## src/rtl/gcd_pkg.sv

```systemverilog
// gcd_pkg: shared FSM/engine types and the engine shift-width helper
package gcd_pkg;
  typedef enum logic [1:0] {IDLE, FETCH, REDUCE, DONE} state_t;
  typedef enum logic [2:0] {ST_U_ZERO, ST_V_ZERO, ST_BOTH_EVEN, ST_U_EVEN, ST_V_EVEN, ST_SUB_U, ST_SUB_V} step_t;
  function automatic int shift_w(input int width);
    return $clog2(width + 1);
  endfunction
endpackage

```

## src/rtl/gcd_stein_core.sv

```systemverilog
// gcd_stein_core: binary (Stein) GCD of two operands, one step per clock, done pulses with result
module gcd_stein_core
  import gcd_pkg::*;
#(
  parameter int WIDTH = 16
) (
  input  logic             clk,
  input  logic             reset,
  input  logic             clr,
  input  logic             start,
  input  logic [WIDTH-1:0] a,
  input  logic [WIDTH-1:0] b,
  output logic             done,
  output logic [WIDTH-1:0] result
);
  localparam int KW = shift_w(WIDTH);
  logic [WIDTH-1:0] u, v;
  logic [KW-1:0] k;
  logic active;
  step_t step;
  always_comb
    step = u == '0 ? ST_U_ZERO :
           v == '0 ? ST_V_ZERO :
           (!u[0] && !v[0]) ? ST_BOTH_EVEN :
           !u[0] ? ST_U_EVEN :
           !v[0] ? ST_V_EVEN :
           u >= v ? ST_SUB_U : ST_SUB_V;
  always_ff @(posedge clk or posedge reset)
    if (reset) begin
      u <= '0;
      v <= '0;
      k <= '0;
      active <= 1'b0;
      done <= 1'b0;
      result <= '0;
    end else begin
      done <= 1'b0;
      if (clr) active <= 1'b0;
      else if (start) begin
        u <= a;
        v <= b;
        k <= '0;
        active <= 1'b1;
      end else if (active) begin
        unique case (step)
          ST_U_ZERO: begin result <= v << k; done <= 1'b1; active <= 1'b0; end
          ST_V_ZERO: begin result <= u << k; done <= 1'b1; active <= 1'b0; end
          ST_BOTH_EVEN: begin u <= u >> 1; v <= v >> 1; k <= k + KW'(1); end
          ST_U_EVEN: u <= u >> 1;
          ST_V_EVEN: v <= v >> 1;
          ST_SUB_U: u <= u - v;
          ST_SUB_V: v <= v - u;
          default: active <= 1'b0;
        endcase
      end
    end
endmodule

```

## src/rtl/gcd_nway.sv

```systemverilog
// gcd_nway: streaming GCD of N_OPERANDS operands; define GCD_EARLY_EXIT_EN to bypass the engine once acc reaches 1
module gcd_nway
  import gcd_pkg::*;
#(
  parameter int WIDTH = 16,
  parameter int N_OPERANDS = 3
) (
  input  logic             clk,
  input  logic             reset,
  input  logic             abort,
  input  logic             in_valid,
  output logic             in_ready,
  input  logic [WIDTH-1:0] in_data,
  output logic             out_valid,
  input  logic             out_ready,
  output logic [WIDTH-1:0] out_gcd,
  output logic             busy
);
  localparam int CNT_W = $clog2(N_OPERANDS + 1);
  localparam logic [CNT_W-1:0] N_C = CNT_W'(N_OPERANDS);
  state_t state, state_n;
  logic [WIDTH-1:0] acc, eng_result;
  logic [CNT_W-1:0] count;
  logic in_fire, eng_start, eng_done, skip;
`ifdef GCD_EARLY_EXIT_EN
  assign skip = acc == WIDTH'(1);
`else
  assign skip = 1'b0;
`endif
  assign in_ready = state == IDLE || state == FETCH;
  assign out_valid = state == DONE;
  assign out_gcd = state == DONE ? acc : '0;
  assign busy = state != IDLE;
  assign in_fire = in_valid && in_ready;
  assign eng_start = state == FETCH && in_fire && !skip && !abort;
  gcd_stein_core #(.WIDTH(WIDTH)) u_core (
    .clk(clk),
    .reset(reset),
    .clr(abort),
    .start(eng_start),
    .a(acc),
    .b(in_data),
    .done(eng_done),
    .result(eng_result)
  );
  always_comb begin
    state_n = state;
    if (abort) state_n = IDLE;
    else
      case (state)
        IDLE: state_n = in_fire ? FETCH : IDLE;
        FETCH: state_n = !in_fire ? FETCH : !skip ? REDUCE : count == N_C - CNT_W'(1) ? DONE : FETCH;
        REDUCE: state_n = !eng_done ? REDUCE : count == N_C ? DONE : FETCH;
        DONE: state_n = out_ready ? IDLE : DONE;
        default: state_n = IDLE;
      endcase
  end
  always_ff @(posedge clk or posedge reset)
    if (reset) state <= IDLE;
    else state <= state_n;
  always_ff @(posedge clk or posedge reset)
    if (reset) begin
      acc <= '0;
      count <= '0;
    end else if (abort || (state == DONE && out_ready)) begin
      acc <= '0;
      count <= '0;
    end else if (state == IDLE && in_fire) begin
      acc <= in_data;
      count <= CNT_W'(1);
    end else if (state == FETCH && in_fire) count <= count + CNT_W'(1);
    else if (state == REDUCE && eng_done) acc <= eng_result;
endmodule
```

## config.mk

```make
export PLATFORM = ihp-sg13g2
export DESIGN_NAME = gcd_nway
export DESIGN_NICKNAME = d
export VERILOG_FILES = /design/src/rtl/gcd_pkg.sv /design/src/rtl/gcd_stein_core.sv /design/src/rtl/gcd_nway.sv
export SDC_FILE = /design/constraint.sdc
export NUM_CORES = 1
export LEC_CHECK = 0
export ABC_AREA = 1
export BUFFER_PORTS_ARGS = -buffer_cell sg13g2_buf_2
export CORE_AREA = 20 20 178 181
export CTS_CLUSTER_DIAMETER = 80
export CTS_CLUSTER_SIZE = 4
export DETAILED_ROUTE_END_ITERATION = 12
export DIE_AREA = 0 0 198 201
export PLACE_DENSITY = 0.73
export SLEW_MARGIN = 40
export SYNTH_ARGS = -nofsm -noshare
export SYNTH_HDL_FRONTEND = slang
export SYNTH_SLANG_ARGS = --single-unit
```

## constraint.sdc

```tcl
create_clock -name clk -period 2.3 [get_ports clk]
set_input_delay 0.115 -clock clk [delete_from_list [all_inputs] [get_ports clk]]
set_output_delay 0.115 -clock clk [all_outputs]
set_load 0.005 [all_outputs]
```

==> results of run 1 <==
[flip-flops by register name, summed over array words and instances (netlist names)]
register,cells
u_core.k,5
state,2
u_core.done,1
u_core.u,16
u_core.result,16
u_core.active,1
acc,16
count,2
u_core.v,16
[power groups by stage]
stage | Clock, mW | Combinational (mW) | Sequential (mW)
3_5_place_dp | 0 | 3.61 | 2.64
5_1_grt | 1.56 | 4.14 | 2.68
6_report | 1.49 | 3.71 | 2.64
4_1_cts | 1.50 | 3.65 | 2.63
2_1_floorplan | 0 | 2.99 | 2.47
3_3_place_gp | 0 | 3.59 | 2.64
[placed cells by master (no fill, tap or decap), types with 6 or more instances in the layout]
cell      netlist  routed
and2_1          6       6
dfrbpq_1       75      75
a22oi_1        12      12
nand2_2        26      26
nor3_1          7       7
buf_2           8      40
a21o_1          6       6
nor2_2          7       7
nor4_1          8       8
inv_1         130     135
nor2b_1        16      16
nor2_1         98      98
buf_16          1      16
nand2b_1       23      23
nand3_1        83      83
buf_1          33      70
a21oi_1        82      82
o21ai_1        82      82
nand2_1       200     200
xnor2_1        28      28
mux2_1          6       6
[metrics by stage]
step	instance area, um2	util	power (mW)	worst slack [ps]	instances
detailed placement	11600	0.475	6.25	262	1027
global placement	11600	0.475	6.23	299	1027
CTS	12400	0.507	7.79	254	1050
finish	12400	0.508	7.84	230	1052
floorplan	11300	-	5.46	615	971
global route	12400	0.508	8.37	25.0	1052
[cell families after synthesis]
logic type                Yosys count  share of synthesized area
and+or+nand+nor                   483                      0.350
DFF                                75                      0.326
buffers and inverters             189                      0.118
AOI/OAI and AO/OA                 187                      0.157
muxes                               6                    0.00966
xor gates and xnor gates           31                     0.0399
[final cells by class]
| type | instances | area share |
|---|---|---|
| Timing Repair Buffer | 113 | 0.0754 |
| Inverter | 135 | 0.0600 |
| Sequential cell | 75 | 0.296 |
| Multi-Input combinational cell | 707 | 0.506 |
| Clock inverter | 5 | 0.00220 |
| Clock buffer | 17 | 0.0605 |
[metal layers]
| layer | GRT usage | share of wire |
|---|---|---|
| Metal4 | 0.00205 | 0.059 |
| Metal3 | 0.130 | 0.42 |
| Metal5 | 0 | 0.0023 |
| Metal2 | 0.223 | 0.52 |
[worst register-to-register path: stages (launching register included)]
cell and delay [ps]:
dfrbpq_1 270, inv_2 90, nor2_2 110, o21ai_1 160
nand2_2 80, nand2_2 80, nand2_2 40, nand2_2 70
nand2_2 40, nand3_1 90, nand2_2 60, nand3_1 120
nand3_1 100, nand2_2 80, o21ai_1 110, buf_1 150
buf_2 190, nand2_2 70, nand2_1 40
[repair_timing]
action                                 CTS  global route
hold buffers                             1             0
resized for setup                        0             0
endpoints found under the hold margin    2             0
setup buffers                            0             2
setup endpoints to repair                0             2
[worst max-delay path by stage]
stage                      startpoint           end  slack (ps)  cells after the start
after floorplan           u_core.v[2]   u_core.v[8]         620                     21
after global placement    u_core.v[2]  u_core.u[12]         300                     16
after detailed placement  u_core.v[2]  u_core.u[14]         260                     16
after global routing      u_core.v[2]   u_core.v[1]          20                     18
after CTS                 u_core.v[2]  u_core.u[12]         250                     16
final                     u_core.v[0]   u_core.v[5]         230                     18
==> impl_results.md, run 1 <==
* Outcome: finished, violations left
* Failing checks: max-fanout violations
* Netlist cell types at 31
* Global-route wire length before repair at 39600 um
* Synth cell count leaders: nand2_1, inv_1, nor2_1, nand3_1
* Maxcap violations at 0
* Multi-input gate area at 0.00627 mm2
* Flop and latch count out of synthesis at 75
* Die Y at 201 um
* Setup-failing EPs final at 0
* Vias in the first global route at 6352
* Pins Over Slew Limit at 0
* Yosys warnings at 1
* Top Family by Delay on Critical Path: simple AND/OR/NAND/NOR gates
* Area Overhead vs Synth at 9.98%
* Port Buffer Count at 39
* Drt wl/cell at 24.0 um
* Total die area at 0.0398 mm2
* Layout Nets at 1070
* Critical Path AT at 2240 ps
* Worst Path Max Fanout at 8
* Critical Path Most Common Cell: nand2_2
* Total core area at 0.0244 mm2
* Type of the worst setup path: reg -> reg
* Share of layout cells above drive strength 1 at 0.0941
* Worst vdd ir at 13100 uV
* GRT Residual Overflow at 0
* R2R depth at 18
* Max stage delay on crit path at 270 ps
* Worst reg-to-reg setup slack at 230 ps
* Static leakage at 797 nW
* Worst R2R End: u_core.v[5]
* Num CTS Buffers at 17
* Mapped Area at 0.0113 mm2
* Worst path slowest cell: dfrbpq_1
* Filler cells at 1527
* Main synth FF type: dfrbpq_1
* Drt first-iter violations at 421
* Final Wtd Congestion at 0.497
* Clock latency on the worst-skew pair at 300 ps
* CP Buf/Inv Count at 3
* Rel. slew slack at 0.805
* GR Util All Layers at 0.0859
* Sw frac at 0.394
* Antenna Cells at 0
* Layout Skew at 15.9 ps
* Average cell area after synthesis at 11.6 um2
* Min-Delay Endpoint: state[0]
* I/O pin count at 40
* RSZ-0062 raised after global routing: false
* Int Power at 4.75 mW
* Required time of the worst setup path at 2470 ps
* Worst R2R Start: u_core.v[0]
* Comb power frac at 0.473
* Metal4 routed WL at 1480 um
* Psw at 3.08 mW
* Final HPWL DP at 20500 um
* Syn Inst Count at 971
* Metal3 Routed Length at 10700 um
* ANT nets after route at 0
* Routed Metal2 length at 13000 um
* Worst Setup End Kind: register
* Top-count cell post-synth: nand2_1
* Seq/Total Area, Yosys at 0.326
* Worst Tran Pin Value at 489 ps
* Sinks on the clock net at 75
* Chip Width at 198 um
* Min Tclk post-route at 2070 ps
* Starting Density at 0.462
* Worst hold path class: in -> reg
* Fin. Hold Viols at 0
* Num rows at 41
* Highest Clock Rate at 0.483 GHz
* Area contributors post-synth: dfrbpq_1, nand2_1, nand3_1
* Largest net degree at the start of global routing at 17
* H-tree levels at 4
* Clock tree buffer depth at 2
* Area leader, netlist: dfrbpq_1
* CTS tree: built
* Fin Hold WS at 77.0 ps
* Initial antenna violation count at 0
* Top-area cell type share of the netlist area at 0.326
* Setup TNS Final at 0 ps
* Pwr Density at 632 mW/mm2
* Max-fanout violation count at 1
* Startpoint Class: register
* Hold path start: out_ready
* Via count at 6539
* Root Buffer Master: buf_8
* Register area at 0.00367 mm2
* Via density at 6.22
* Synthesized Nets at 992
* Seq pwr share at 0.337
* Drt pass-1 iters at 5
* Hold path cells at 4
* Critical path cell sequence: inv_2 > nor2_2 > o21ai_1 > nand2_2 > nand2_2 > nand2_2 > nand2_2 > nand2_2 > nand3_1 > nand2_2 > nand3_1 > nand3_1 > nand2_2 > o21ai_1 > buf_1 > buf_2 > nand2_2 > nand2_1
* DRC at 0
* Post-Route WL at 25200 um
* Tap Cells at 0
* Period utilisation layout at 0.900
* Clock-pin transition on the worst setup and hold timing paths at 30 ps
* Part of the power in the clock network at 0.190
(Power assumes the default switching activity.)
==> run 2, diff against run 1 <==
Settings changed: RECOVER_POWER set to 100.
==> run 2 against run 1 <==
Compared with the run above: the flow still finishes with violations (max-fanout violations); sequential power barely moved; die area stayed put; design area down 0.66%; via count fell by 0.44%; total power is 0.24% lower; cell count unchanged; worst setup slack worse by 1.8 ps; largest power group unchanged; highest routed layer unchanged.
==> impl_results.md, run 2 (synthesis results as in run 1) <==
* Num CTS Buffers at 17 (unchanged)
* Clock tree buffer depth at 2 (unchanged)
* Metal3 Use GR at 0.130 (unchanged)
* Fin Hold WS at 77.6 ps (+0.639 ps)
* Clock-pin transition on the worst setup and hold timing paths at 30 ps (about the same)
* Layout Nets at 1070 (unchanged)
* Most frequent cells in the layout: nand2_1, inv_1, nor2_1
* Chip Width at 198 um (unchanged)
* Worst Setup End Kind: register
* Initial antenna violation count at 0 (unchanged)
* Total die area at 0.0398 mm2 (unchanged)
* Maxcap violations at 0 (unchanged)
* Worst Tran Pin Value at 389 ps (-99.1 ps)
* RSZ-0062 raised after global routing: false
* Critical Path AT at 2230 ps (about the same)
* Max stage delay on crit path at 310 ps (+40 ps)
* Area Overhead vs Synth at 9.26%
* CTS tree: built
* Most common cell after layout, fill and taps aside: nand2_1
* Rel. slew slack at 0.845 (+0.0395)
* Global-route wire length before repair at 39600 um (unchanged)
* Vias in the first global route at 6352 (unchanged)
* Metal4 Use GR at 0.00205 (unchanged)
* Final HPWL DP at 20500 um (unchanged)
* H-tree levels at 4 (unchanged)
* Sinks on the clock net at 75 (unchanged)
* Drt pass-1 iters at 5 (unchanged)
* Drt wl/cell at 23.9 um (-0.19%)
* Startpoint Class: register
* Max-fanout violation count at 1 (unchanged)
* ANT nets after route at 0 (unchanged)
* I/O pin count at 40 (unchanged)
* Worst vdd ir at 13100 uV (about the same)
* Worst path slowest cell: a21oi_1
* Static leakage at 796 nW (about the same)
* Final Wtd Congestion at 0.497 (unchanged)
* GR Util All Layers at 0.0859 (unchanged)
* Filler cells at 1544 (+1.1%)
* Pins Over Slew Limit at 0 (unchanged)
* GR Util Metal2 at 0.223 (unchanged)
* GRT Residual Overflow at 0 (unchanged)
* Share of layout cells above drive strength 1 at 0.0703 (-0.0238)
* Worst hold path class: in -> reg
* Required time of the worst setup path at 2450 ps (-20 ps)
* DRC at 0 (unchanged)
* Via count at 6510 (-0.44%)
* Largest net degree at the start of global routing at 17 (unchanged)
* Setup TNS Final at 0 ps (unchanged)
* Total core area at 0.0244 mm2 (unchanged)
* Via density at 6.19 (-0.44%)
* Failing checks: max-fanout violations
* Post-CTS resize count at 0 (unchanged)
* Num rows at 41 (unchanged)
* DP Cell Count at 1027 (unchanged)
* Final Power at 7.82 mW (-0.24%)
* Period utilisation layout at 0.901 (about the same)
* Port Buffer Count at 39 (unchanged)
* Clock latency on the worst-skew pair at 300 ps (about the same)
* Type of the worst setup path: reg -> reg
* Min Tclk post-route at 2070 ps (+1.81 ps)
* Final Non-Filler Cells at 1052 (unchanged)
* Worst Path Max Fanout at 8 (unchanged)
* Pwr Density at 635 mW/mm2 (+0.42%)
* Setup-failing EPs final at 0 (unchanged)
* Top Family by Delay on Critical Path: simple AND/OR/NAND/NOR gates
* Antenna Cells at 0 (unchanged)
* Placed standard-cell area at 0.0116 mm2 (unchanged)
* Fin. Hold Viols at 0 (unchanged)
* Tap Cells at 0 (unchanged)
* Highest Clock Rate at 0.483 GHz (about the same)
* Die Y at 201 um (unchanged)
* CP Buf/Inv Count at 1 (-2)
* Final instance area at 0.0123 mm2 (-0.66%)
* Starting Density at 0.462 (unchanged)
* Post-Route WL at 25200 um (-0.19%)
* Critical path cell sequence: xnor2_1 > nand2_2 > nor2_2 > nand2_2 > nand2_2 > nand2_2 > nand2_2 > nand2_2 > nand3_1 > nand2_2 > nand2_1 > nand2_1 > a21oi_1 > buf_1 > nand3_1 > o21ai_1
* Root Buffer Master: buf_8
* Outcome: finished, violations left
* Most used routing layer: Metal2
* Drt first-iter violations at 385 (-8.6%)
* Critical Path Most Common Cell: nand2_2
* Layout Skew at 15.7 ps (-0.175 ps)
## run 2: cell types whose count changed in the layout (fill, tap and decap cells not counted)
cell     change
nand2_2      -4
buf_2       -18
buf_8        -2
inv_2        -1
inv_1        +1
buf_1       +20
nand2_1      +4
## run 2: timing repair
item / 4_1_cts / 5_1_grt
setup endpoints to repair: 0 / 2
setup buffers: 0 / 2
endpoints found under the hold margin: 2 / 0
hold buffers: 1 / 0
## run 2: report_power, final
| group | switching [mW] | total (mW) | internal [mW] |
|---|---|---|---|
| Clock | 0.440 | 1.49 | 1.05 |
| Sequential | 0.317 | 2.63 | 2.32 |
| Combinational | 2.32 | 3.69 | 1.37 |
| Total | 3.08 | 7.82 | 4.74 |
## run 2: metal layers
metal	share of wire	wire length (um)	vias to the layer above
Metal1	-	-	3320
Metal2	0.51	12900	2920
Metal3	0.42	10600	258
Metal4	0.066	1660	12
Metal5	0.0029	73	-
## run 2: through the flow
step	utilization	setup WS (ps)
3_3_place_gp	0.475	299
6_report	0.505	228
3_5_place_dp	0.475	262
2_1_floorplan	-	615
4_1_cts	0.507	254
5_1_grt	0.505	35.7
## run 2: final cells by class
cell class	count	area [um2]	share of cell area
Multi-Input combinational cell	707	6250	0.508
Inverter	135	742	0.0603
Timing Repair Buffer	113	869	0.0706
Clock inverter	5	27.2	0.00221
Clock buffer	17	749	0.0609
Sequential cell	75	3670	0.298
## run 2: worst paths after layout
kind                                   from                to  slack [ps]  cells after the start
max in group asynchronous             reset  u_core.result[0]        1620                      4
hold / removal                    out_ready          state[0]          80                      4
hold reg to reg            u_core.result[1]  u_core.result[1]         290                      2
setup / recovery                u_core.v[2]      u_core.u[12]         230                     16
min in group asynchronous             reset       u_core.k[1]         360                      3
setup reg to reg                u_core.v[2]      u_core.u[12]         230                     16
## run 2: worst register-to-register path, stage delays in order, from the launching register on
cell      delay, ps
dfrbpq_1        290
xnor2_1         220
nand2_2         120
nor2_2           80
nand2_2          60
nand2_2          70
nand2_2          50
nand2_2          50
nand2_2          50
nand3_1          50
nand2_2          60
nand2_1          60
nand2_1          60
a21oi_1         310
buf_1           230
nand3_1         100
o21ai_1          70
==> run 3, diff against run 2 <==
Settings changed: CELL_PAD_IN_SITES_DETAIL_PLACEMENT set to 1, CELL_PAD_IN_SITES_GLOBAL_PLACEMENT set to 1, PLACE_DENSITY 0.73 to 0.9, SETUP_SLACK_MARGIN set to 0.2.
==> run 3 against run 2 <==
Compared with the run above: the flow still finishes with violations (max-fanout violations); clock-buffer cell count did not move; total power up 5.9%; worst setup slack lost 69 ps; sequential power increased by 2%; sequential share of layout area decreased by 0.60 points; routed wire length grew 22%; clock power about the same; via count up 6.8%; first-iteration DRC count is 12% higher; critical path type unchanged; critical endpoint is now u_core.v[14]; largest cell class unchanged; largest power group unchanged.
==> impl_results.md, run 3 (synthesis results as in run 1) <==
* Multi-input gate area at 0.00632 mm2 (+1.1%)
* Num rows at 41 (unchanged)
* RSZ-0062 raised after global routing: true
* Max-fanout violation count at 1 (unchanged)
* H-tree levels at 4 (unchanged)
* DP Cell Count at 1028 (+0.097%)
* Worst Path Max Fanout at 8 (unchanged)
* Static leakage at 657 nW (-18%)
* Drt pass-1 iters at 4 (-1)
* Period utilisation layout at 0.931 (+0.0299)
* Clock tree buffer depth at 2 (unchanged)
* Initial antenna violation count at 0 (unchanged)
* Drt wl/cell at 28.4 um (+19%)
* Global-route wire length before repair at 46500 um (+17%)
* Critical path cell sequence: nor4_1 > nand4_1 > buf_1 > nand2_1 > inv_2 > a21o_1 > nand2_2 > nand3_1 > buf_1 > nand2_2 > buf_4 > inv_2 > nand2_1 > nand3_1 > nand2_1 > nand2_1
* Layout Nets at 1098 (+2.6%)
* Area Overhead vs Synth at 12.3%
* Failing checks: max-fanout violations
* Worst hold path class: in -> reg
* DRC at 0 (unchanged)
* GRT Residual Overflow at 0 (unchanged)
* Critical Path AT at 2320 ps (+90 ps)
* Num CTS Buffers at 17 (unchanged)
* Min Tclk post-route at 2140 ps (+68.7 ps)
* Outcome: finished, violations left
* Critical Path Most Common Cell: nand2_1
* I/O pin count at 40 (unchanged)
* Most common cell after layout, fill and taps aside: nand2_1
* Clock latency on the worst-skew pair at 300 ps (about the same)
* Rel. slew slack at 0.818 (-0.0268)
* Final Non-Filler Cells at 1080 (+2.7%)
* Fin Hold WS at 79.2 ps (+1.64 ps)
* Final Wtd Congestion at 0.500 (+0.56%)
* CTS tree: built
* Via density at 6.44 (+4.0%)
* Post-Route WL at 30700 um (+22%)
* CP Buf/Inv Count at 5 (+4)
* Register area at 0.00370 mm2 (+0.69%)
* GR Util All Layers at 0.101 (+0.0153)
* Vias in the first global route at 6973 (+9.8%)
* Chip Width at 198 um (unchanged)
* Highest Clock Rate at 0.467 GHz (-3.2%)
* Setup TNS Final at 0 ps (unchanged)
* Worst vdd ir at 7690 uV (-41%)
* Sinks on the clock net at 75 (unchanged)
* Max stage delay on crit path at 310 ps (about the same)
* Startpoint Class: register
* Top Family by Delay on Critical Path: simple AND/OR/NAND/NOR gates
* Antenna Cells at 0 (unchanged)
* Starting Density at 0.462 (unchanged)
* Share of layout cells above drive strength 1 at 0.108 (+0.0380)
* Drt first-iter violations at 433 (+12%)
* Port Buffer Count at 39 (unchanged)
* Fin. Hold Viols at 0 (unchanged)
* Total core area at 0.0244 mm2 (unchanged)
* Worst Tran Pin Value at 457 ps (+67.3 ps)
* Final HPWL DP at 22700 um (+10%)
* Filler cells at 1921 (+24%)
* Root Buffer Master: buf_8
* Required time of the worst setup path at 2480 ps (+30 ps)
* Type of the worst setup path: reg -> reg
* Worst path slowest cell: nor4_1
* Clock-pin transition on the worst setup and hold timing paths at 30 ps (about the same)
* Largest net degree at the start of global routing at 17 (unchanged)
* Pwr Density at 654 mW/mm2 (+3.1%)
* Maxcap violations at 0 (unchanged)
* Via count at 6952 (+6.8%)
* Layout Skew at 7.72 ps (-7.96 ps)
* ANT nets after route at 0 (unchanged)
* Worst Setup End Kind: register
* Pins Over Slew Limit at 0 (unchanged)
* Tap Cells at 0 (unchanged)
* Setup-failing EPs final at 0 (unchanged)
* Total die area at 0.0398 mm2 (unchanged)
* Most frequent cells in the layout: nand2_1, inv_1, buf_1
* Die Y at 201 um (unchanged)
## run 3: cell types whose count changed in the layout (fill, tap and decap cells not counted), sizes merged
cell and delta:
buf +28
## run 3: worst paths after layout
path / from / endpoint / slack [ps] / cells after the start
setup / recovery: u_core.u[1] / u_core.v[14] / 160 / 16
hold / removal: out_ready / state[1] / 80 / 4
setup reg to reg: u_core.u[1] / u_core.v[14] / 160 / 16
hold reg to reg: u_core.result[0] / u_core.result[0] / 290 / 2
max in group asynchronous: reset / u_core.u[1] / 1570 / 4
min in group asynchronous: reset / u_core.k[4] / 180 / 2
## run 3: stage by stage
step	power (mW)	setup slack (ps)	util	instance area, um2
6_report	8.28	159	0.519	12700
5_1_grt	8.80	49.8	0.519	12700
4_1_cts	7.97	208	0.507	12400
2_1_floorplan	5.46	615	-	11300
3_3_place_gp	6.25	244	0.474	11600
3_5_place_dp	6.34	190	0.474	11600
## run 3: final cells by class
| class | count | share of cell area |
|---|---|---|
| flip-flops and latches | 75 | 0.292 |
| clock buffers | 17 | 0.0592 |
| multi-input cells | 707 | 0.499 |
| repair buffers | 141 | 0.0873 |
| clock inverters | 5 | 0.00215 |
| inverters | 135 | 0.0594 |
## run 3: repair_timing
action | in CTS | in global routing
pin swaps | 1 | 14
endpoints found under the hold margin | 2 | 0
endpoints found under the setup margin | 13 | 43
setup buffers | 1 | 28
resized for setup | 5 | 43
hold buffers | 1 | 0
## run 3: power by group
| part | internal (mW) | switching, mW |
|---|---|---|
| clock | 1.05 | 0.470 |
| sequential | 2.34 | 0.337 |
| combinational | 1.49 | 2.59 |
| total | 4.88 | 3.40 |
## run 3: layer usage
metal	wire length (um)	global-route usage
Metal2	16200	0.270
Metal3	12300	0.146
Metal4	2160	0.00546
Metal5	40	0
## run 3: worst register-to-register path, delay by kind of cell, from the launching register on
kind | cells | stage delay (ps)
AND/OR/NAND/NOR | 10 | 1080
buffers and inverters | 5 | 570
flip-flops | 1 | 230
AO/OA/AOI/OAI | 1 | 140
